[src/rtl/mem_writeback_stage.sv]
// MEM/WB back end: data-memory access over req/ack and register-file write-back.
// Holds off upstream (in_ready=0) while a memory access is outstanding.
module mem_writeback_stage #(
  parameter int unsigned MEM_TIMEOUT = 15
) (
  input  logic        clk,
  input  logic        reset,
  input  logic        in_valid,
  output logic        in_ready,
  input  logic [31:0] alu_result,
  input  logic [31:0] store_data,
  input  logic [4:0]  dest_reg,
  input  logic        reg_write,
  input  logic        mem_read,
  input  logic        mem_write,
  output logic        mem_req,
  output logic        mem_we,
  output logic [31:0] mem_addr,
  output logic [31:0] mem_wdata,
  input  logic        mem_ack,
  input  logic [31:0] mem_rdata,
  output logic [31:0] WriteData,
  output logic [4:0]  WriteRegister,
  output logic        RegWrite,
  output logic        mem_err
);

  localparam int unsigned DW = 32;
  localparam int unsigned RW = 5;
  localparam int unsigned CW = (MEM_TIMEOUT > 1) ? $clog2(MEM_TIMEOUT) : 1;
  localparam logic [CW-1:0] CNT_LAST = CW'(MEM_TIMEOUT - 1);

  typedef enum logic [1:0] {
    S_IDLE,
    S_ACCESS,
    S_WB
  } state_t;

  state_t        state_q, state_d;
  logic [CW-1:0] cnt_q, cnt_d;
  logic [DW-1:0] addr_q, addr_d;
  logic [DW-1:0] wdata_q, wdata_d;
  logic          we_q, we_d;
  logic [RW-1:0] dest_q, dest_d;
  logic          regw_q, regw_d;
  logic [DW-1:0] wb_data_q, wb_data_d;
  logic [RW-1:0] wb_reg_q, wb_reg_d;
  logic          reg_write_out_q, reg_write_out_d;
  logic          in_ready_q, in_ready_d;
  logic          mem_req_q, mem_req_d;
  logic          mem_err_q, mem_err_d;

  // Next-state, capture and write-back logic
  always_comb begin
    state_d         = state_q;
    cnt_d           = cnt_q;
    addr_d          = addr_q;
    wdata_d         = wdata_q;
    we_d            = we_q;
    dest_d          = dest_q;
    regw_d          = regw_q;
    wb_data_d       = wb_data_q;
    wb_reg_d        = wb_reg_q;
    reg_write_out_d = 1'b0;
    mem_err_d       = 1'b0;

    unique case (state_q)
      S_IDLE, S_WB: begin
        state_d = S_IDLE;
        if (in_valid) begin
          addr_d  = alu_result;
          wdata_d = store_data;
          we_d    = mem_write & ~mem_read;
          dest_d  = dest_reg;
          regw_d  = reg_write;
          if (mem_read | mem_write) begin
            state_d = S_ACCESS;
            cnt_d   = '0;
          end else if (reg_write) begin
            state_d         = S_WB;
            wb_data_d       = alu_result;
            wb_reg_d        = dest_reg;
            reg_write_out_d = (dest_reg != '0);
          end
        end
      end
      S_ACCESS: begin
        if (mem_ack) begin
          cnt_d = '0;
          if (we_q) begin
            state_d = S_IDLE;
          end else begin
            state_d         = S_WB;
            wb_data_d       = mem_rdata;
            wb_reg_d        = dest_q;
            reg_write_out_d = regw_q & (dest_q != '0);
          end
        end else if (cnt_q == CNT_LAST) begin
          state_d   = S_IDLE;
          cnt_d     = '0;
          mem_err_d = 1'b1;
        end else begin
          cnt_d = cnt_q + CW'(1);
        end
      end
      default: begin
        state_d = S_IDLE;
        cnt_d   = '0;
      end
    endcase

    in_ready_d = (state_d != S_ACCESS);
    mem_req_d  = (state_d == S_ACCESS);
  end

  always_ff @(posedge clk or negedge reset) begin
    if (!reset) begin
      state_q         <= S_IDLE;
      cnt_q           <= '0;
      addr_q          <= '0;
      wdata_q         <= '0;
      we_q            <= 1'b0;
      dest_q          <= '0;
      regw_q          <= 1'b0;
      wb_data_q       <= '0;
      wb_reg_q        <= '0;
      reg_write_out_q <= 1'b0;
      in_ready_q      <= 1'b1;
      mem_req_q       <= 1'b0;
      mem_err_q       <= 1'b0;
    end else begin
      state_q         <= state_d;
      cnt_q           <= cnt_d;
      addr_q          <= addr_d;
      wdata_q         <= wdata_d;
      we_q            <= we_d;
      dest_q          <= dest_d;
      regw_q          <= regw_d;
      wb_data_q       <= wb_data_d;
      wb_reg_q        <= wb_reg_d;
      reg_write_out_q <= reg_write_out_d;
      in_ready_q      <= in_ready_d;
      mem_req_q       <= mem_req_d;
      mem_err_q       <= mem_err_d;
    end
  end

  assign in_ready      = in_ready_q;
  assign mem_req       = mem_req_q;
  assign mem_we        = we_q;
  assign mem_addr      = addr_q;
  assign mem_wdata     = wdata_q;
  assign WriteData     = wb_data_q;
  assign WriteRegister = wb_reg_q;
  assign RegWrite      = reg_write_out_q;
  assign mem_err       = mem_err_q;

endmodule

[config.mk]
export PLATFORM = ihp-sg13g2
export DESIGN_NAME = mem_writeback_stage
export DESIGN_NICKNAME = d
export VERILOG_FILES = /design/src/rtl/mem_writeback_stage.sv
export SDC_FILE = /design/constraint.sdc
export NUM_CORES = 1
export LEC_CHECK = 0
export BUFFER_PORTS_ARGS = -buffer_cell sg13g2_buf_2
export CAP_MARGIN = 10
export CORE_MARGIN = 30
export CORE_UTILIZATION = 45
export CTS_CLUSTER_SIZE = 4
export DETAILED_ROUTE_END_ITERATION = 7
export HOLD_SLACK_MARGIN = 0.08
export PLACE_DENSITY = 0.85
export REMOVE_ABC_BUFFERS = 1
export SLEW_MARGIN = 20
export SYNTH_ARGS = -nofsm -noshare
export SYNTH_HDL_FRONTEND = slang
export SYNTH_SLANG_ARGS = --single-unit
[constraint.sdc]
create_clock -name clk -period 1.05 [get_ports clk]
set_input_delay 0.2625 -clock clk [delete_from_list [all_inputs] [get_ports clk]]
set_output_delay 0.2625 -clock clk [all_outputs]
set_load 0.02 [all_outputs]
==> insert_results.sql, run 1 <==
INSERT INTO impl_metrics (metric_group, metric, value, unit) VALUES
('detailed_routing', 'postRouteAntennaNets', '0', ''),
('setup_path', 'cp_common_cell', 'mux2_1', ''),
('place', 'final_gp_congestion', '0.606', ''),
('yosys', 'syn-instance-count', '321', ''),
('floorplan', 'fp.dieArea', '40300', 'um2'),
('setup_path', 'cp_max_fo', '8', ''),
('sta', 'achievable-frequency', '981', 'MHz'),
('finish', 'design.final.nets', '778', ''),
('finish', 'multi_input_comb_area', '2990', 'um2'),
('yosys', 'synth-seq-cells', '117', ''),
('yosys', 'postSynth.topFlopCell', 'dfrbpq_1', ''),
('hold_path', 'min_delay_path_depth', '2', ''),
('place', 'hpwl', '18.6', 'mm'),
('detailed_routing', 'drt_drc_violations_left', '0', ''),
('sta', 'timing_worst_slew_pin_value', '0.238', 'ns'),
('detailed_routing', 'drt-pass1-iter-count', '4', ''),
('sta', 'layout_setup_ws', '0.0301', 'ns'),
('floorplan', 'die-height', '201', 'um'),
('setup_path', 'timing.critical_path.from_type', 'register', ''),
('setup_path', 'max_stage_delay', '0.18', 'ns'),
('setup_path', 'crit_path_arrival_time', '1.25', 'ns'),
('finish', 'layout-area-overhead-vs-synth', '52.4', '%'),
('floorplan', 'floorplan.tapcells', '0', ''),
('power_and_ir_drop', 'power', '18300', 'uW'),
('power_and_ir_drop', 'power_density', '1350', 'nW/um2'),
('detailed_routing', 'initialDrtViolationCount', '142', ''),
('yosys', 'synth.yosys.warnings', '1', ''),
('global_route', 'pin_count_of_the_biggest_net_entering_global_routing', '17', ''),
('clock_tree', 'tritoncts_num_sinks', '117', ''),
('hold_path', 'whs_endpoint', 'mem_wdata[21]$_DFFE_PN0P_', ''),
('sta', 'finalClockSkew', '0.0140', 'ns'),
('place', 'preCtsSetupSlack', '-0.108', 'ns'),
('setup_path', 'worst_r2r_startpoint', 'state_q[1]$_DFF_PN0_', ''),
('yosys', 'post-synth-top-area-cell', 'dfrbpq_1', ''),
('yosys', 'synthDistinctLibCells', '21', ''),
('floorplan', 'core_area', '19600', 'um2'),
('sta', 'setup_violations_final', '0', ''),
('floorplan', 'die_x', '201', 'um'),
('sta', 'fin_setup_tns', '0', 'ns'),
('sta', 'layout_worst_path_cycle_share', '97.1', '%'),
('hold_path', 'hold_class', 'input pin to register', ''),
('setup_path', 'regToRegSetupSlack', '0.03', 'ns'),
('floorplan', 'pin_count', '214', ''),
('finish', 'post_route_cells_drive_above_1_share', '43.6', '%'),
('detailed_routing', 'routed_wl', '24.3', 'mm'),
('yosys', 'postSynthAreaPerCell', '27.8', 'um2'),
('setup_path', 'timing.critical_path.max_delay_family', 'buffers and inverters', ''),
('run', 'drv_cap', '0', ''),
('clock_tree', 'clkLatencyLatePin', '0.36', 'ns'),
('global_route', 'number_of_antenna_violations_at_the_first_check_in_global_routing', '0', ''),
('yosys', 'synth.cells.most_frequent', '144 x mux2_1, 117 x dfrbpq_1, 9 x buf_1', ''),
('detailed_routing', 'detail_route.vias_per_cell', '5.68', ''),
('sta', 'fanout_violations', '1', ''),
('global_route', 'grt_remaining_overflow', '0', ''),
('setup_path', 'critical_path.cell_chain', 'nand2b_2, buf_2, buf_8, buf_1, mux2_1, mux2_1', ''),
('clock_tree', 'cts.path.max_buffers', '3', ''),
('detailed_routing', 'metal2Wirelength', '12.9', 'mm'),
('clock_tree', 'tritoncts', 'built', ''),
('hold_path', 'hold_start', 'store_data[21]', ''),
('yosys', 'synthesis.area', '8910', 'um2'),
('finish', 'final_util', '69.3', '%'),
('clock_tree', 'cts_inserted_buffers', '49', ''),
('run_status', 'status', 'finished, violations left', ''),
('finish', 'n_antenna_cell', '0', ''),
('run_status', 'violations_in_the_final_reports', 'fanout limit', ''),
('power_and_ir_drop', 'p_leak', '0.529', 'uW'),
('sta', 'period_needed', '1.02', 'ns'),
('place', 'port_buffers', '213', ''),
('sta', 'drv_slew', '0', ''),
('setup_path', 'crit_path_end_kind', 'register', ''),
('floorplan', 'placementRows', '37', '');
-- power by group --
part           total (uW)  internal (uW)  switching (uW)
logic                3750           1920            1830
registers            8270           7770             497
clock network        6290           4530            1760
total               18300          14200            4090
-- cells in the final DEF (no fill, tap or decap), drive strengths merged --
cell type / instances
a21o: 4
a21oi: 1
a22oi: 1
and2: 2
and3: 1
buf: 324
dfrbpq: 117
dlygate4sd3: 40
inv: 16
mux2: 144
nand2: 3
nand2b: 4
nand3: 3
nor2: 2
nor2b: 4
nor3: 3
nor4: 3
o21ai: 7
-- registers in the layout, summed over array words and instances (netlist names) --
| signal | count |
|---|---|
| RegWrite | 1 |
| WriteData | 32 |
| WriteRegister | 5 |
| cnt_q | 4 |
| dest_q | 5 |
| in_ready | 1 |
| mem_addr | 32 |
| mem_err | 1 |
| mem_wdata | 32 |
| mem_we | 1 |
| regw_q | 1 |
| state_q | 2 |
-- per-stage QoR --
stage          cells  cell area, um2
6_report         679           13600
5_1_grt          679           13600
4_1_cts          648           13100
3_5_place_dp     578           11300
3_3_place_gp     578           11300
2_1_floorplan    304            8740
-- worst register-to-register path, delay by kind of cell, from the launching register on --
kind / cells / stage delay (ns)
buffers and inverters: 3 / 0.32
muxes: 2 / 0.29
DFF: 1 / 0.18
and+or+nand+nor: 1 / 0.10
-- routing by layer --
layer / GRT usage [%] / vias up / share of wire, %
Metal4: 0 / 0 / 1.6
Metal1: - / 1959 / -
Metal3: 12.7 / 63 / 45
Metal5: 0 / - / 0
Metal2: 18.0 / 1833 / 53
-- cell families after synthesis --
logic type      after synthesis  synth area share [%]
buf+inv                      22                  2.24
flops                       117                  64.3
simple gates                 25                  2.59
compound gates               13                  1.51
mux                         144                  29.3
-- how the worst max path moves through the flow --
stage,start,to,slack (ns),cells after the start
floorplan,state_q[0]$_DFF_PN0_,WriteData[0]$_DFFE_PN0P_,-1.65,4
global placement,in_valid,mem_wdata[26]$_DFFE_PN0P_,-0.09,5
detailed placement,in_valid,mem_wdata[25]$_DFFE_PN0P_,-0.11,5
CTS,state_q[0]$_DFF_PN0_,WriteRegister[1]$_DFFE_PN0P_,0.02,6
global route,state_q[1]$_DFF_PN0_,WriteRegister[2]$_DFFE_PN0P_,-0.06,6
finish,state_q[1]$_DFF_PN0_,WriteRegister[1]$_DFFE_PN0P_,0.03,6
-- timing repair --
| action | CTS | global route |
|---|---|---|
| gates resized for setup | 4 | 3 |
| setup endpoints to repair | 20 | 19 |
| setup buffers | 1 | 0 |
| hold endpoints to repair | 9 | 31 |
| hold buffers | 9 | 31 |
-- area by class of cell --
cell class                      instances  share of cell area [%]
Timing Repair Buffer                  315                    24.0
Sequential cell                       117                    42.2
Inverter                                5                   0.200
Multi-Input combinational cell        182                    22.0
Clock inverter                         11                   0.441
Clock buffer                           49                    11.1
(Power assumes the default switching activity.)
==> run 2: changes to the inputs <==
- CELL_PAD_IN_SITES_DETAIL_PLACEMENT: unset -> 0
- CELL_PAD_IN_SITES_GLOBAL_PLACEMENT: unset -> 2
- CORE_UTILIZATION: 45 -> 32
- CTS_BUF_LIST: unset -> sg13g2_buf_8
- PLACE_DENSITY: 0.85 -> 0.86
==> run 2 against run 1 <==
Net effect: the run still ends with fanout limit unresolved; final cell count fell by 6.9%; combinational power fell by 1%; worst hold slack improved by 0.052 ns; die area rose by 28%; non-clock buffer count fell by 47; first-iteration DRC count fell by 21%; utilization fell by 24 points; clock power fell by 20%; critical path type is now register to output port; largest power group unchanged.
==> insert_results.sql, run 2 (synthesis results as in run 1) <==
INSERT INTO impl_metrics (metric_group, metric, value, unit) VALUES
('place', 'hpwl', '19.5', 'mm'),
('detailed_routing', 'drt-pass1-iter-count', '5', ''),
('power_and_ir_drop', 'p_leak', '1.05', 'uW'),
('sta', 'period_needed', '0.995', 'ns'),
('clock_tree', 'cts-root-buf', 'buf_8', ''),
('sta', 'drv_slew', '0', ''),
('hold_path', 'hold_class', 'input pin to register', ''),
('setup_path', 'timing.setup.critical_path_class', 'register to output port', ''),
('place', 'port_buffers', '213', ''),
('clock_tree', 'clkTransAtPathRegs', '0.02', 'ns'),
('power_and_ir_drop', 'power_density', '1350', 'nW/um2'),
('setup_path', 'critPathRequiredTime', '0.79', 'ns'),
('floorplan', 'die-height', '227', 'um'),
('detailed_routing', 'detailroute.via_count', '3529', ''),
('global_route', 'first_pass_grt_wire_length', '33.5', 'mm'),
('setup_path', 'timing.critical_path.from_type', 'register', ''),
('detailed_routing', 'route.detailed.wl_per_inst', '37.7', 'um'),
('floorplan', 'pin_count', '214', ''),
('clock_tree', 'ctsHoldBuffers', '0', ''),
('hold_path', 'min_delay_path_depth', '2', ''),
('finish', 'commonest_non_fill_non_tap_cell_in_the_layout', 'buf_2', ''),
('setup_path', 'crit_path_end_kind', 'output port', ''),
('floorplan', 'placementRows', '44', ''),
('detailed_routing', 'detail_route.vias_per_cell', '5.58', ''),
('global_route', 'number_of_antenna_violations_at_the_first_check_in_global_routing', '0', ''),
('detailed_routing', 'postRouteAntennaNets', '0', ''),
('detailed_routing', 'drt_drc_violations_left', '0', ''),
('floorplan', 'floorplan.tapcells', '0', ''),
('sta', 'timing_worst_slew_pin_value', '0.239', 'ns'),
('finish', 'n_antenna_cell', '0', ''),
('power_and_ir_drop', 'power.ir.vdd_worst', '0.00894', 'V'),
('sta', 'achievable-frequency', '1000', 'MHz'),
('floorplan', 'initial_core_utilization', '32.2', '%'),
('clock_tree', 'tritoncts_num_sinks', '117', ''),
('global_route', 'grt_remaining_overflow', '0', ''),
('run_status', 'status', 'finished, violations left', ''),
('floorplan', 'die_x', '227', 'um'),
('sta', 'hold_violations', '0', ''),
('sta', 'setup_violations_final', '0', ''),
('sta', 'grt_setup_unrepaired', 'no', ''),
('finish', 'final_cells', '632', ''),
('sta', 'hold_slack', '0.152', 'ns'),
('detailed_routing', 'initialDrtViolationCount', '112', ''),
('run_status', 'violations_in_the_final_reports', 'fanout limit', ''),
('finish', 'layout-area-overhead-vs-synth', '41.4', '%'),
('global_route', 'pin_count_of_the_biggest_net_entering_global_routing', '17', ''),
('sta', 'finalClockSkew', '0.00393', 'ns'),
('sta', 'fanout_violations', '1', ''),
('global_route', 'via_count_of_the_first_global_routing_pass', '4137', ''),
('setup_path', 'crit_path_arrival_time', '0.73', 'ns'),
('finish', 'post_route_cells_drive_above_1_share', '46.5', '%'),
('run', 'drv_cap', '0', ''),
('clock_tree', 'cts_inserted_buffers', '49', ''),
('clock_tree', 'cts-htree-levels', '5', ''),
('finish', 'design.final.nets', '731', ''),
('place', 'place.detailed.instances', '572', ''),
('clock_tree', 'tritoncts', 'built', ''),
('global_route', 'grt.total_usage', '6.13', '%'),
('setup_path', 'timing.reg2reg.worst_path_depth', '5', ''),
('finish', 'mostFrequentLayoutCells', '223 x buf_2, 144 x mux2_1, 117 x dfrbpq_1, 62 x buf_8, 27 x buf_1', ''),
('clock_tree', 'cts.path.max_buffers', '3', ''),
('floorplan', 'core_area', '27700', 'um2'),
('place', 'final_gp_congestion', '0.609', ''),
('setup_path', 'regToRegSetupSlack', '0.06', 'ns'),
('clock_tree', 'clkLatencyLatePin', '0.30', 'ns'),
('detailed_routing', 'routed_wl', '23.8', 'mm'),
('floorplan', 'fp.dieArea', '51500', 'um2'),
('setup_path', 'cp_max_fo', '3', ''),
('clock_tree', 'setup_fix_bufs_post_cts', '0', ''),
('sta', 'maxSlewHeadroom', '90.5', '%'),
('sta', 'layout_worst_path_cycle_share', '94.8', '%');
## run 2: cell count changes in the layout (fill, tap and decap cells not counted), sizes merged
cell	previous run	this run
dlygate4sd3	40	0
buf	324	317
## run 2: per-layer routing
layer	wire [um]	part of all wire, %	vias to the layer above	GRT usage, %
Metal1	-	-	1859	-
Metal4	142	0.60	0	0
Metal5	0	0	-	0
Metal3	11700	49	32	10.9
Metal2	11900	50	1638	13.9
## run 2: final timing paths
kind / start / endpoint
max: state_q[0]$_DFF_PN0_ / mem_req
min: store_data[27] / mem_wdata[27]$_DFFE_PN0P_
max reg2reg: state_q[0]$_DFF_PN0_ / mem_addr[21]$_DFFE_PN0P_
min reg2reg: regw_q$_DFFE_PN0P_ / RegWrite$_DFF_PN0_
max in group asynchronous: reset / WriteData[24]$_DFFE_PN0P_
min in group asynchronous: reset / mem_wdata[17]$_DFFE_PN0P_
## run 2: metrics by stage
stage | total power [uW] | util, % | TNS (ns) | area, um2 | setup WS [ns]
2_1_floorplan | 10200 | - | -89.59 | 8740 | -1.65
3_3_place_gp | 12000 | 41.0 | -6.02 | 11300 | -0.139
3_5_place_dp | 12000 | 41.0 | -7.26 | 11300 | -0.163
4_1_cts | 17100 | 45.4 | 0 | 12600 | 0.00225
5_1_grt | 17700 | 45.5 | 0 | 12600 | 0.00195
6_report | 17000 | 45.5 | 0 | 12600 | 0.0547
## run 2: critical path, cell delays in order (launching register included)
cell and delay [ns]:
dfrbpq_1 0.21, buf_1 0.11, buf_2 0.11
## run 2: what timing repair did
item | 4_1_cts | 5_1_grt
setup endpoints to repair | 31 | 32
gates resized for setup | 5 | 3
gates cloned | 0 | 0
## run 2: power by group
| group | switching [uW] | internal [uW] |
|---|---|---|
| registers | 458 | 7770 |
| clock network | 1580 | 3430 |
| logic | 1840 | 1870 |
| total | 3890 | 13100 |
## run 2: area by class of cell
type                    count  area (um2)
multi-input cells         182        3000
clock inverters            11        59.9
flip-flops and latches    117        5730
clock buffers              49        1160
repair buffers            268        2630
fillers                  1587       15100
inverters                   5        27.2
==> run 3: changes to the inputs <==
- BUFFER_PORTS_ARGS: -buffer_cell sg13g2_buf_2 -> unset
- CORE_ASPECT_RATIO: unset -> 1.4
- CORE_UTILIZATION: 32 -> 39
- DONT_BUFFER_PORTS: unset -> 1
- PLACE_DENSITY: 0.86 -> 0.85
==> run 3 against run 2 <==
Net effect: the run still ends with fanout limit unresolved; die area decreased by 13%; sequential share of layout area increased by 4.7 points; sequential power increased by 13%; combinational power decreased by 54%; register-to-register slack got worse by 0.02 ns; total power decreased by 5.7%; global-route usage increased by 0.17 points; critical endpoint is now WriteData[9]$_DFFE_PN0P_.
==> insert_results.sql, run 3 (synthesis results as in run 1) <==
INSERT INTO impl_metrics (metric_group, metric, value, unit) VALUES
('power_and_ir_drop', 'power', '16000', 'uW'),
('sta', 'fin_setup_tns', '0', 'ns'),
('finish', 'commonest_non_fill_non_tap_cell_in_the_layout', 'mux2_1', ''),
('finish', 'multi_input_comb_area', '3000', 'um2'),
('setup_path', 'regToRegSetupSlack', '0.04', 'ns'),
('place', 'place.detailed.instances', '340', ''),
('finish', 'final_cells', '458', ''),
('setup_path', 'max_stage_delay', '0.21', 'ns'),
('sta', 'hold_violations', '0', ''),
('run', 'drv_cap', '0', ''),
('sta', 'layout_worst_path_cycle_share', '96.2', '%'),
('global_route', 'via_count_of_the_first_global_routing_pass', '3139', ''),
('global_route', 'pin_count_of_the_biggest_net_entering_global_routing', '118', ''),
('setup_path', 'r2r_end', 'WriteData[9]$_DFFE_PN0P_', ''),
('clock_tree', 'tritoncts', 'built', ''),
('setup_path', 'crit_path_arrival_time', '1.19', 'ns'),
('setup_path', 'critical_path.slowest_cell', 'dfrbpq_1', ''),
('power_and_ir_drop', 'power.ir.vdd_worst', '0.00793', 'V'),
('setup_path', 'timing.reg2reg.worst_path_depth', '6', ''),
('detailed_routing', 'route.detailed.wl_per_inst', '47.9', 'um'),
('finish', 'post_route_cells_drive_above_1_share', '16.8', '%'),
('global_route', 'number_of_antenna_violations_at_the_first_check_in_global_routing', '0', ''),
('finish', 'design.final.nets', '557', ''),
('sta', 'finalClockSkew', '0.00903', 'ns'),
('sta', 'period_needed', '1.01', 'ns'),
('setup_path', 'cp_max_fo', '8', ''),
('detailed_routing', 'postRouteAntennaNets', '0', ''),
('power_and_ir_drop', 'p_leak', '0.816', 'uW'),
('sta', 'fanout_violations', '1', ''),
('clock_tree', 'cts.path.max_buffers', '3', ''),
('floorplan', 'fp.dieArea', '44800', 'um2'),
('place', 'final_gp_congestion', '0.599', ''),
('floorplan', 'die_x', '188', 'um'),
('finish', 'layout-area-overhead-vs-synth', '28.1', '%'),
('sta', 'drv_slew', '0', ''),
('place', 'hpwl', '16.4', 'mm'),
('sta', 'hold_slack', '0.0806', 'ns'),
('clock_tree', 'clkTransAtPathRegs', '0.02', 'ns'),
('floorplan', 'floorplan.tapcells', '0', ''),
('detailed_routing', 'routed_wl', '21.9', 'mm'),
('detailed_routing', 'detailroute.via_count', '2927', ''),
('detailed_routing', 'drt-pass1-iter-count', '4', ''),
('run_status', 'status', 'finished, violations left', ''),
('finish', 'final_util', '50.5', '%'),
('sta', 'achievable-frequency', '990', 'MHz'),
('clock_tree', 'tritoncts_num_sinks', '117', ''),
('detailed_routing', 'initialDrtViolationCount', '147', ''),
('floorplan', 'pin_count', '214', ''),
('floorplan', 'placementRows', '47', ''),
('finish', 'mostFrequentLayoutCells', '144 x mux2_1, 117 x dfrbpq_1, 58 x buf_8, 55 x dlygate4sd3_1', ''),
('detailed_routing', 'detail_route.vias_per_cell', '6.39', ''),
('power_and_ir_drop', 'power_density', '1400', 'nW/um2'),
('setup_path', 'worst_r2r_startpoint', 'state_q[0]$_DFF_PN0_', ''),
('setup_path', 'timing.critical_path.from_type', 'register', ''),
('global_route', 'grt_remaining_overflow', '0', ''),
('run_status', 'violations_in_the_final_reports', 'fanout limit', ''),
('finish', 'ff_latch_area', '5730', 'um2'),
('clock_tree', 'clkLatencyLatePin', '0.30', 'ns'),
('hold_path', 'hold_class', 'input pin to asynchronous set/reset pin', ''),
('finish', 'n_antenna_cell', '0', ''),
('detailed_routing', 'drt_drc_violations_left', '0', ''),
('sta', 'grt_setup_unrepaired', 'no', ''),
('clock_tree', 'cts_inserted_buffers', '49', ''),
('floorplan', 'die-height', '239', 'um'),
('global_route', 'grt.total_usage', '6.30', '%'),
('setup_path', 'timing.setup.critical_path_class', 'register to register', ''),
('global_route', 'first_pass_grt_wire_length', '29.7', 'mm'),
('place', 'port_buffers', '0', ''),
('setup_path', 'critical_path.cell_chain', 'nor2b_2, and2_1, a21oi_2, buf_8, buf_4, mux2_1', ''),
('setup_path', 'crit_path_end_kind', 'register', ''),
('sta', 'timing_worst_slew_pin_value', '0.234', 'ns'),
('floorplan', 'core_area', '22600', 'um2'),
('clock_tree', 'cts-htree-levels', '5', ''),
('finish', 'filler_cell_count', '1148', ''),
('sta', 'setup_violations_final', '0', ''),
('floorplan', 'initial_core_utilization', '39.4', '%'),
('setup_path', 'critPathRequiredTime', '1.23', 'ns'),
('clock_tree', 'cts-root-buf', 'buf_8', ''),
('sta', 'maxSlewHeadroom', '90.7', '%');
[run 3: changes by cell type in the layout (fill, tap and decap cells not counted), moves of 4 or more]
cell / before / now
buf_1: 27 / 16
buf_2: 223 / 5
buf_4: 4 / 8
buf_8: 62 / 58
dlygate4sd3_1: 0 / 55
[run 3: worst max path at each step]
stage	end	from	slack (ns)
finish	WriteData[9]$_DFFE_PN0P_	state_q[0]$_DFF_PN0_	0.04
floorplan	WriteData[0]$_DFFE_PN0P_	state_q[0]$_DFF_PN0_	-1.65
global route	WriteData[16]$_DFFE_PN0P_	state_q[0]$_DFF_PN0_	0.0006
global placement	WriteData[2]$_DFFE_PN0P_	in_valid	-0.08
CTS	WriteData[7]$_DFFE_PN0P_	state_q[0]$_DFF_PN0_	0.01
detailed placement	WriteData[12]$_DFFE_PN0P_	in_valid	-0.10
[run 3: timing repair]
item / CTS / global route
setup endpoints to repair: 15 / 46
pin swaps: 0 / 1
setup buffers: 0 / 3
hold buffers: 21 / 34
gates resized for setup: 2 / 7
hold endpoints to repair: 21 / 34
[run 3: per-stage QoR]
| stage | cell area, um2 | worst slack (ns) |
|---|---|---|
| after global placement | 9220 | -0.0843 |
| after CTS | 10800 | 0.0108 |
| after floorplan | 8740 | -1.65 |
| after detailed placement | 9220 | -0.103 |
| after global routing | 11400 | 0.000565 |
| final | 11400 | 0.0402 |
[run 3: power by group]
part	switching (uW)	internal [uW]
Clock	1550	3430
Sequential	1510	7790
Combinational	490	1230
[run 3: area by class of cell]
type,count,share of cell area (%)
clock inverter,11,0.525
sequential,117,50.2
inverter,5,0.239
timing repair buffer,94,12.6
multi-input combinational,182,26.3
clock buffer,49,10.1
[run 3: per-layer routing]
layer	vias up	wire [um]	track usage, %
Metal1	1510	-	-
Metal2	1384	11400	14.7
Metal3	33	10400	10.9
Metal4	0	185	0
Metal5	-	0	0
[run 3: critical path, delay by kind of cell, from the launching register on]
kind                   cells  cell delay, ns
buffers and inverters      2            0.24
DFF                        1            0.21
and+or+nand+nor            2            0.15
muxes                      1            0.17
AOI/OAI and AO/OA          1            0.12
